$ cat config.mk
export PLATFORM = asap7
export DESIGN_NAME = sar_search4
export DESIGN_NICKNAME = d
export VERILOG_FILES = /design/src/rtl/sar_pkg.sv /design/src/rtl/sar_step.sv /design/src/rtl/sar_search4.sv
export SDC_FILE = /design/constraint.sdc
export NUM_CORES = 1
export LEC_CHECK = 0
export BUFFER_PORTS_ARGS = -buffer_cell BUFx4_ASAP7_75t_R
export CAP_MARGIN = 10
export CORE_MARGIN = 1
export CORE_UTILIZATION = 40
export CORNER = WC
export CTS_BUF_LIST = BUFx4_ASAP7_75t_R
export DETAILED_ROUTE_END_ITERATION = 7
export GPL_ROUTABILITY_DRIVEN = 0
export PLACE_DENSITY = 0.75
export SYNTH_ARGS = -nofsm -noshare
export SYNTH_HDL_FRONTEND = slang
export SYNTH_SLANG_ARGS = --single-unit
$ cat constraint.sdc
# times in ps, capacitances in fF
create_clock -name clk -period 310 [get_ports clk]
set_input_delay 15.5 -clock clk [delete_from_list [all_inputs] [get_ports clk]]
set_output_delay 15.5 -clock clk [all_outputs]
set_load 2 [all_outputs]
$ cat src/rtl/sar_pkg.sv
// Shared types and constants for the successive-approximation search controller.
// Latency: none (types only).
// Backpressure: none.
package sar_pkg;
  localparam int SAR_W = 4;

  typedef enum logic [1:0] {
    IDLE,
    TRIAL,
    DONE
  } state_t;
endpackage

$ cat src/rtl/sar_step.sv
// One SAR trial step: resolves guess bit idx from the flags and arms the next bit.
// Latency: combinational.
// Backpressure: none.
module sar_step
  import sar_pkg::*;
#(
  parameter int W  = SAR_W,
  parameter int IW = (W > 1) ? $clog2(W) : 1
) (
  input  logic [W-1:0]  guess,
  input  logic [IW-1:0] idx,
  input  logic          cmp_lt,
  input  logic          cmp_eq,
  input  logic          cmp_gt,
  output logic [W-1:0]  next_guess,
  output logic          flag_ok,
  output logic          last
);

  always_comb begin
    flag_ok    = $onehot({cmp_lt, cmp_eq, cmp_gt});
    last       = (idx == '0);
    next_guess = guess;
    // Invalid flag combinations resolve the bit as "target below guess".
    next_guess[idx] = flag_ok & (cmp_gt | cmp_eq);
    if (!last) begin
      next_guess[idx - 1'b1] = 1'b1;
    end
  end

endmodule

$ cat src/rtl/sar_search4.sv
// MSB-first SAR search driving comparator operand b; SAR_EARLY_EXIT_EN stops on equal.
// Latency: start to done W+1 cycles (2..W+1 with SAR_EARLY_EXIT_EN).
// Backpressure: none; start is only sampled in IDLE and is never queued.
module sar_search4
  import sar_pkg::*;
#(
  parameter int W = SAR_W
) (
  input  logic         clk,
  input  logic         rst,
  input  logic         start,
  input  logic         cmp_lt,
  input  logic         cmp_eq,
  input  logic         cmp_gt,
  output logic [W-1:0] guess,
  output logic         busy,
  output logic         done,
  output logic [W-1:0] result,
  output logic         err
);

  localparam int IW = (W > 1) ? $clog2(W) : 1;
  localparam logic [W-1:0]  MSB_ONLY = {1'b1, {(W-1){1'b0}}};
  localparam logic [IW-1:0] TOP_IDX  = IW'(W - 1);

  state_t        state;
  logic [IW-1:0] idx;
  logic [W-1:0]  next_guess;
  logic          flag_ok;
  logic          last;

  sar_step #(.W(W), .IW(IW)) u_step (
    .guess      (guess),
    .idx        (idx),
    .cmp_lt     (cmp_lt),
    .cmp_eq     (cmp_eq),
    .cmp_gt     (cmp_gt),
    .next_guess (next_guess),
    .flag_ok    (flag_ok),
    .last       (last)
  );

  always_ff @(posedge clk) begin
    if (rst) begin
      state  <= IDLE;
      idx    <= TOP_IDX;
      guess  <= '0;
      busy   <= 1'b0;
      done   <= 1'b0;
      result <= '0;
      err    <= 1'b0;
    end else begin
      done <= 1'b0;
      case (state)
        IDLE: begin
          if (start) begin
            state <= TRIAL;
            guess <= MSB_ONLY;
            idx   <= TOP_IDX;
            busy  <= 1'b1;
            err   <= 1'b0;
          end
        end
        TRIAL: begin
          if (!flag_ok) begin
            err <= 1'b1;
          end
`ifdef SAR_EARLY_EXIT_EN
          if (flag_ok && cmp_eq) begin
            result <= guess;
            state  <= DONE;
            busy   <= 1'b0;
            done   <= 1'b1;
            guess  <= '0;
          end else
`endif
          if (last) begin
            result <= next_guess;
            state  <= DONE;
            busy   <= 1'b0;
            done   <= 1'b1;
            guess  <= '0;
          end else begin
            guess <= next_guess;
            idx   <= idx - 1'b1;
          end
        end
        DONE: begin
          // Single-cycle done pulse; a start seen here is deliberately dropped.
          state <= IDLE;
        end
        default: state <= IDLE;
      endcase
    end
  end

endmodule

Yosys cells after proc, flatten, opt, wreduce, memory -nomap -nowiden
Cells that the tools add are included.
W data, S select, Z words.
{"block": "classes", "add_sub_neg": 3, "order_cmp": 4, "eq_ne": 6, "mux": 22, "n_bitwise": 4, "n_reduce_logical": 12}
{"op": "$mux W4", "n": 3}
{"op": "$reduce_and A3 Y1", "n": 3}
{"op": "$mux W2", "n": 4}
{"op": "$ne A2 B2 Y1 const B", "n": 4}
{"op": "$pmux W2 S2", "n": 2}
{"op": "$pmux W4 S2", "n": 1}
{"op": "$mux W1", "n": 7}
{"op": "$lt A2 B3 Y1 const B", "n": 2}
{"op": "$reduce_and A2 Y1", "n": 3}
{"op": "$bwmux W4", "n": 1}
{"op": "$demux W1 S2", "n": 2}
{"op": "$eq A2 B1 Y1 const B", "n": 2}
{"op": "$ge A2 B1 Y1 const B", "n": 2}
{"op": "$logic_not A2 Y1", "n": 2}
{"op": "$or A4 B4 Y4", "n": 1}
{"op": "$pmux W1 S2", "n": 2}
{"op": "$add A1 B1 Y2", "n": 1}
{"op": "$add A2 B1 Y2", "n": 1}
{"op": "$logic_and A1 B1 Y1", "n": 2}
{"op": "$reduce_bool A2 Y1", "n": 1}
{"op": "$reduce_or A2 Y1", "n": 1}
{"op": "$sub A2 B1 Y2 const B", "n": 1}
{"op": "$and A1 B1 Y1", "n": 1}
{"op": "$not A1 Y1", "n": 1}
{"op": "$or A1 B1 Y1", "n": 1}
{"block": "word_totals", "regBits": 15, "input_bits": 6, "output_inout_bits": 11, "word_cells": 58}

Logic depth before layout (Yosys ltp)
Gate-level depths: netlist of the first run.
{"block": "depth", "word_depth": 9, "ltp_mapped": 7, "depth_no_buf": 5}

Cells and area by module
A second synthesis of the first run with hierarchy kept.
{"block": "hier_totals", "cells_unflattened": 100, "hier_area_um2": 12.262}
{"module": "sar_search4", "instances": 1, "cells_per_inst": 82, "area_per_inst_um2": 10.410, "seq_area_each_um2": 4.374}
{"module": "sar_step", "instances": 1, "cells_per_inst": 18, "area_per_inst_um2": 1.852, "seq_area_each_um2": 0.000}

Worst setup path after synthesis of the first run
Ideal clock, no wire load.
{"block": "synth_path", "path_type": "register to register", "from": "reg idx[0]", "to": "reg result[1]", "setup_ps": 27.3, "arrival_time_ps": 296.2, "t_required_ps": 282.7, "setup_slack_ps": -13.5, "path_stages_with_launch": 7, "n_path_buf": 2, "synth_period_minus_slack_ps": 323.5, "cell_sequence": "DFFHQNx1 > INVx2 > OR4x1 > BUFx6f > NAND2x1 > OA211x2 > BUFx3"}
{"block": "synth_between", "elab_chain_len": 7, "word_cells_on_any_way": 16, "classes_between": "1 x add/sub; 4 x order compare; 6 x mux; 1 x bitwise; 4 x reduce/logical"}
{"element": "start, declared", "line_no": "sar_search4.sv:27", "text": "logic [IW-1:0] idx;"}
{"element": "start signal, assigned", "line_no": "sar_search4.sv:85", "text": "idx <= idx - 1'b1;"}
{"element": "$sub A2 B1 Y2, or another cell as far along", "line_no": "sar_step.sv:27", "text": "next_guess[idx - 1'b1] = 1'b1;"}
{"element": "$lt A2 B3 Y1 (implied by the code), or another cell as far along", "line_no": "sar_step.sv:27"}
{"element": "$logic_and A1 B1 Y1 (implied by the code) / $mux W1 (equally long branches)", "line_no": "sar_step.sv:27, sar_step.sv:25"}
{"element": "$mux W1 (implied by the code) / $demux W1 S2 (equally long branches)", "line_no": "sar_step.sv:27, sar_step.sv:25"}
{"element": "$demux W1 S2 / $bwmux W4 (equally long branches)", "line_no": "sar_step.sv:27, sar_step.sv:25"}
{"element": "$or A4 B4 Y4 (no source line)"}
{"element": "$mux W4", "line_no": "sar_step.sv:26", "text": "if (!last) begin"}
{"element": "end signal, assigned", "line_no": "sar_search4.sv:78", "text": "result <= next_guess;"}
{"element": "end, declared", "line_no": "sar_search4.sv:18", "text": "output logic [W-1:0] result,"}
Several ways; a longest one is shown, not always the timed one.
A chain may end at the register's enable or synchronous reset.

Worst setup path after layout of the first run
{"block": "layout_path", "from": "reg idx[1]", "to": "reg idx[0]"}
{"block": "layout_between", "elab_chain_len": 3}
{"element": "$logic_not A2 Y1", "line_no": "sar_step.sv:22", "text": "last = (idx == '0);"}
{"element": "$ne A2 B2 Y1 (no source line)"}
{"element": "$reduce_and A3 Y1 (no source line)"}
Every way passes these cells.

==> implementation parameters, run 1 <==
Parameter                              Value

Drt
  Post-DR vias/cell ... approximately 5.0
  Drt total wl ... around 180 um
  Number of remaining DRC errors ... 0
  ANT nets after route ... 0
  DR iter-0 viols ... 11
  Detailed Routing Iterations Pass 1 ... 2
  Via total after detailed routing ... ~730
  Average detailed-routed wire length per instance ... roughly 1.2 um

Place
  Cell total after placement ... between 100 and 150
  DP Worst Slack ... between 4 and 5 ps
  Placed wire-length estimate ... between 100 and 150 um
  Area post-placement ... roughly 13 um2
  Port Buffer Count ... 16

Setup path
  R2R depth ... 4
  Setup crit end kind ... register
  Launching element of the worst setup path ... idx[1]$_SDFFE_PP1P_
  Reg2reg setup slack ... just over 7 ps
  Category of the most critical setup path ... register to register
  Largest driver fanout on the critical path ... 8
  Reg2Reg Capture Point ... idx[0]$_SDFFE_PP1P_
  Launching point of the worst reg2reg path ... idx[1]$_SDFFE_PP1P_
  Arrival time of the worst setup path ... ~360 ps
  Data required time at the worst endpoint ... between 300 and 400 ps
  Critical path startpoint category ... register

GRT
  Overall Global Routing Usage ... around 4.7%
  Number of global-route vias before repair ... about 690
  Pin count of the biggest net entering global routing ... 9
  Gr ovfl total ... 0
  First-pass GRT wire length ... 295 um

STA
  Worst Skew ... 3.741 ps
  Measured slew at the worst slew-check pin ... 93.05 ps
  Number of hold violations in the final report ... 0
  Final setup violation count ... 0
  Slew Limit Headroom ... 70.92%
  Fraction of the cycle the final worst path needs ... approximately 100%
  RSZ-0062 raised after global routing ... false
  Count of final max-slew check failures ... 0
  Smallest setup slack after layout ... 7.203 ps
  Crit path time final ... between 300 and 400 ps
  Maximum clock frequency ... 3303 MHz

Clock tree
  H-Tree Depth ... 1
  Number of sinks on the clock net ... 15
  CTS tree ... built
  Number of clock buffers inserted by TritonCTS ... 3
  Max Buffers Root-to-Sink ... 2
  CTS root buf ... BUFx4
  Clock-pin slew on the worst setup and hold paths ... 29 ps
  Clk Latency, worst-skew pair ... roughly 71 ps
  Post-CTS setup buffer count ... 0

Logic synthesis
  Cell count after synthesis ... between 80 and 90
  Number of register bits inferred by synthesis ... 15
  Mean cell area of the mapped netlist ... 0.1209 um2
  Post-synthesis sequential area ratio ... between 40 and 50%
  Number of warnings issued by yosys ... 1
  Synthesized Nets ... 95
  Number of different library cells in the post-synthesis netlist ... 26
  Cell area after synthesis ... 10.64 um2

Pwr
  Power Internal ... roughly 0.000078 W
  Max VDD drop ... between 0.002 and 0.003 V
  Share of power burned in registers ... around 49%
  Leakage component of the power ... approximately 180 nW
  Combinational fraction of design power ... between 20% and 30%
  Net switching power ... roughly 0.000026 W
  Clock power frac ... between 30% and 40%
  Switch share ... approximately a quarter
  Total design power ... ~0.00010 W
  Power per unit of standard cell area ... ~7600 nW/um2

Final layout
  FF+latch area ... approximately 4.4 um2
  Share of post-route cells with drive strength above 1 ... a little over two fifths
  Post-Layout Cell Count ... around 150
  Area growth from synthesis to layout ... 28.91%
  Area used by multi-input combinational logic ... about 4.7 um2
  Fillers ... ~130
  Antenna diode count ... 0
  Final std cell area, no fill ... between 10 and 15 um2
  Number of nets in the final layout ... ~120

Hold path
  WHS Endpoint ... result[0]$_SDFFE_PP0P_
  Hold/Removal Path Class ... input port to register
  Launch point of the worst hold path ... rst
  Number of instances on the worst hold path ... 4

Floorplanning
  Die width ... 7.158 um
  Boundary Pins ... 17
  Die Height ... between 7 and 8 um
  Core box area ... between 20 and 25 um2
  Die ar. ... ~50 um2
  Initial cell density of the core ... between 40% and 50%
  FP Rows ... 18

Run status
  Outcome ... completed

Flow run
  Count of maximum capacitance violations ... 0
cells in the final DEF, fill, tap and decap left out, types with 2 or more instances in the layout:
cell,count
BUFx2,8
OR3x1,4
OA211x2,4
DFFHQNx1,15
AND3x1,3
INVx1,20
OA21x2,2
AND2x2,4
NAND2x1,6
BUFx4,20
OAI21x1,2
OR4x2,3
AO21x1,7
worst max path at each step:
stage / cells after the start / slack, ps / end
3_3_place_gp: 4 / 8 / idx[0]$_SDFFE_PP1P_
3_5_place_dp: 4 / 4 / idx[0]$_SDFFE_PP1P_
5_1_grt: 4 / 0.2 / idx[0]$_SDFFE_PP1P_
4_1_cts: 4 / 8 / idx[0]$_SDFFE_PP1P_
2_1_floorplan: 6 / -8 / result[1]$_SDFFE_PP0P_
6_report: 4 / 7 / idx[0]$_SDFFE_PP1P_
power by group through the flow:
stage | Sequential (W) | Combinational [W] | Clock (W)
after floorplan | 0.0000521 | 0.0000150 | 0
after global placement | 0.0000522 | 0.0000204 | 0
after global routing | 0.0000507 | 0.0000222 | 0.0000342
final | 0.0000505 | 0.0000212 | 0.0000322
after CTS | 0.0000505 | 0.0000213 | 0.0000326
after detailed placement | 0.0000522 | 0.0000205 | 0
layout make-up:
| cell class | instances | area share (%) |
|---|---|---|
| inverters | 22 | 7.439 |
| well taps | 36 | 7.651 |
| multi-input cells | 45 | 33.90 |
| repair buffers | 24 | 16.15 |
| clock buffers | 4 | 2.976 |
| flip-flops and latches | 15 | 31.88 |
what timing repair did:
action                                  CTS  global route
hold buffers                              3             0
endpoints found under the setup margin    0             0
resized for setup                         0             0
endpoints found under the hold margin     1             0
logic make-up after synthesis:
family                   count (synthesis)  synth area share (%)
flip-flops                              15                 41.10
buffers and inverters                   28                 15.21
AO/OA/AOI/OAI                           18                 17.81
AND/OR/NAND/NOR                         25                 22.47
adder cells (fa/ha/maj)                  1                 1.918
XOR/XNOR                                 1                 1.507
flip-flops by register name (all words and copies together), names as in the netlist:
register / flops
busy: 1
done: 1
err: 1
guess: 4
idx: 2
result: 4
state: 2
metrics by stage:
| step | hold WS, ps | utilization (%) | setup TNS (ps) |
|---|---|---|---|
| 2_1_floorplan | 6.822 | - | -7.985 |
| 3_3_place_gp | 47.06 | 52.51 | 0 |
| 3_5_place_dp | 46.66 | 52.51 | 0 |
| 4_1_cts | 12.94 | 55.03 | 0 |
| 5_1_grt | 13.00 | 55.03 | 0 |
| 6_report | 12.64 | 55.03 | 0 |
worst max-delay path, stage by stage (launching register included):
cell      delay [ps]
DFFHQNx1          97
BUFx2             55
OR4x2             65
OA211x2           55
INVx1             15
Yosys cell counts, drive strengths merged:
| cell type | count | share of area [%] |
|---|---|---|
| BUF | 6 | 5.6 |
| AO21 | 7 | 5.8 |
| OA21 | 2 | 1.9 |
| DFFHQN | 15 | 41 |
| AO32 | 1 | 1.1 |
| NOR2 | 1 | 0.82 |
| AND4 | 1 | 1.1 |
| OAI22 | 1 | 1.4 |
| FA | 1 | 1.9 |
| NAND2 | 6 | 4.9 |
| OA211 | 4 | 4.4 |
| NAND3 | 1 | 1.5 |
| AOI21 | 1 | 1.1 |
| AND3 | 3 | 2.5 |
| OR3 | 4 | 3.3 |
| OAI21 | 2 | 2.2 |
| OR4 | 4 | 4.2 |
| AND2 | 4 | 3.3 |
| INV | 22 | 9.6 |
| XNOR2 | 1 | 1.5 |
| OR2 | 1 | 0.82 |
routing by layer:
metal,routed length [um],track usage (%)
M3,79,8.365
M5,9,3.128
M2,69,10.30
M7,0,0
M6,0,0
M4,17,1.323
Power figures use the tool's default switching activity.
==> run 2: changes to the inputs <==
--- a/config.mk
+++ b/config.mk
@@ -7,13 +7,14 @@
 export LEC_CHECK = 0
 export BUFFER_PORTS_ARGS = -buffer_cell BUFx4_ASAP7_75t_R
 export CAP_MARGIN = 10
+export CORE_ASPECT_RATIO = 0.8
 export CORE_MARGIN = 1
 export CORE_UTILIZATION = 40
 export CORNER = WC
 export CTS_BUF_LIST = BUFx4_ASAP7_75t_R
 export DETAILED_ROUTE_END_ITERATION = 7
 export GPL_ROUTABILITY_DRIVEN = 0
-export PLACE_DENSITY = 0.75
+export PLACE_DENSITY_LB_ADDON = 0.05
 export SYNTH_ARGS = -nofsm -noshare
 export SYNTH_HDL_FRONTEND = slang
 export SYNTH_SLANG_ARGS = --single-unit
==> run 2 against run 1 <==
Utilization down 0.43 points. Setup slack worse by 0.59 ps. Worst hold slack worse by 1.6 ps. Cell area down 1.6%. Largest power group unchanged. Power down 2.5%. Register-to-register slack about the same. Sequential share of layout area up 0.52 points. Count of clock-buffer cells in the layout down 1.
==> implementation parameters, run 2 (synthesis gave the netlist of run 1 again) <==
Parameter                              Value

Drt
  Number of remaining DRC errors ... 0
  Post-DR vias/cell ... roughly 5.4
  DR iter-0 viols ... 15
  Via total after detailed routing ... ~760
  Average detailed-routed wire length per instance ... around 1.3 um
  Detailed Routing Iterations Pass 1 ... 4
  ANT nets after route ... 0
  Drt total wl ... ~180 um

Floorplanning
  Die width ... between 7 and 8 um
  Die Height ... 6.614 um
  FP Rows ... 16
  Die ar. ... ~51 um2
  Core box area ... 24.73 um2
  Initial cell density of the core ... 43.04%
  Boundary Pins ... 17

Place
  DP Worst Slack ... about 3.5 ps
  Area post-placement ... approximately 13 um2
  Placed wire-length estimate ... 138.9 um
  Port Buffer Count ... 16
  Cell total after placement ... about 130

GRT
  First-pass GRT wire length ... between 300 and 400 um
  Overall Global Routing Usage ... 5.123%
  Number of global-route vias before repair ... roughly 730
  Pin count of the biggest net entering global routing ... 10
  Gr ovfl total ... 0

Pwr
  Power Internal ... 0.00007390 W
  Leakage component of the power ... around 180 nW
  Share of power burned in registers ... 49.9%
  Switch share ... about 27%
  Power per unit of standard cell area ... roughly 7500 nW/um2
  Net switching power ... 0.00002716 W
  Combinational fraction of design power ... between 20% and 30%
  Clock power frac ... a little under 30%
  Max VDD drop ... 0.004842 V

Final layout
  Largest registers ranked by flip-flop count ... guess x4, result x4
  Number of nets in the final layout ... roughly 120
  Post-Layout Cell Count ... 141
  Antenna diode count ... 0
  Share of post-route cells with drive strength above 1 ... a little over two fifths
  Leading cell type in the layout, fill and taps excluded ... INVx1
  Fillers ... 150
  Area growth from synthesis to layout ... 26.85%
  Highest-count cells in the layout ignoring fill and taps ... INVx1, BUFx4, DFFHQNx1
  Final std cell area, no fill ... approximately 14 um2

Clock tree
  Max Buffers Root-to-Sink ... 2
  Clock-pin slew on the worst setup and hold paths ... ~30 ps
  Number of clock buffers inserted by TritonCTS ... 3
  Post-CTS setup buffer count ... 0
  H-Tree Depth ... 1
  Clk Latency, worst-skew pair ... 72 ps
  Number of sinks on the clock net ... 15
  CTS tree ... built
  CTS root buf ... BUFx4

Setup path
  Category of the most critical setup path ... register to register
  Setup crit end kind ... register
  Master of the slowest instance on the critical path ... DFFHQNx1
  Arrival time of the worst setup path ... 358 ps
  Data required time at the worst endpoint ... 365 ps
  Largest delay contributor family on the critical path ... flip-flops
  Logic depth of the worst setup path including buffers ... 4
  Largest driver fanout on the critical path ... 8
  Count of buffering cells on the critical path with inverters included ... 2
  Cell chain of the critical path ... BUFx2 > OR4x2 > OA211x2 > INVx1
  Largest stage delay on the critical path ... 97 ps
  Critical path startpoint category ... register
  R2R depth ... 4

Flow run
  Count of maximum capacitance violations ... 0

STA
  Fraction of the cycle the final worst path needs ... around 98%
  Hold slack final ... 11.05 ps
  Smallest setup slack after layout ... 6.613 ps
  Worst Skew ... between 3 and 4 ps
  Count of final max-slew check failures ... 0
  Maximum clock frequency ... approximately 3300 MHz
  Slew Limit Headroom ... 71.60%
  RSZ-0062 raised after global routing ... false
  Crit path time final ... a little over 300 ps
  Number of hold violations in the final report ... 0
  Final setup violation count ... 0
  Measured slew at the worst slew-check pin ... about 90 ps

Hold path
  Number of instances on the worst hold path ... 4
  Hold/Removal Path Class ... input port to register

Run status
  Outcome ... completed
[run 2: cell types whose count changed in the layout (fill, tap and decap cells not counted), sizes merged]
cell and change:
INV +1, BUF -2
[run 2: routing by layer]
metal / vias to the layer above / routed length (um) / global-route usage (%)
M1: 318 / - / -
M5: 0 / 9 / 2.350
M7: - / 0 / 0
M4: 13 / 18 / 3.122
M6: 0 / 0 / 0
M3: 38 / 74 / 8.134
M2: 393 / 80 / 11.85
[run 2: timing repair]
action,4_1_cts,5_1_grt
endpoints found under the hold margin,1,0
resized for setup,0,1
setup endpoints to repair,0,1
hold buffers,3,0
[run 2: worst paths after layout]
check | to | from | slack (ps)
setup reg to reg | idx[0]$_SDFFE_PP1P_ | idx[1]$_SDFFE_PP1P_ | 7
hold reg to reg | guess[1]$_SDFFE_PP0P_ | guess[1]$_SDFFE_PP0P_ | 81
hold / removal | result[0]$_SDFFE_PP0P_ | rst | 11
setup / recovery | idx[0]$_SDFFE_PP1P_ | idx[1]$_SDFFE_PP1P_ | 7
[run 2: final cells by class]
type                       instances  area [um2]  share of cell area [%]
multi-input combinational         45       4.666                   34.56
sequential                        15       4.374                   32.40
timing repair buffer              23       2.143                   15.87
inverter                          22       1.021                   7.559
tap                               32      0.9331                   6.911
clock buffer                       3      0.3062                   2.268
clock inverter                     1     0.05832                  0.4320
[run 2: through the flow]
step           utilization, %    power, W  TNS (ps)
2_1_floorplan               -  0.00006705    -7.985
3_3_place_gp            52.18  0.00007272         0
3_5_place_dp            52.18  0.00007282         0
4_1_cts                 54.54   0.0001016         0
5_1_grt                 54.60   0.0001047         0
6_report                54.60   0.0001012         0
[run 2: power by group through the flow]
stage | Clock (W) | Combinational, W | Sequential, W
after floorplan | 0 | 0.0000150 | 0.0000521
after global placement | 0 | 0.0000206 | 0.0000521
after detailed placement | 0 | 0.0000207 | 0.0000522
after CTS | 0.0000299 | 0.0000212 | 0.0000505
after global routing | 0.0000318 | 0.0000222 | 0.0000507
final | 0.0000296 | 0.0000211 | 0.0000505
[run 2: tightest hold or removal path, stage by stage]
cell,delay (ps)
BUFx2,19
BUFx4,35
BUFx2,27
AOI21x1,10
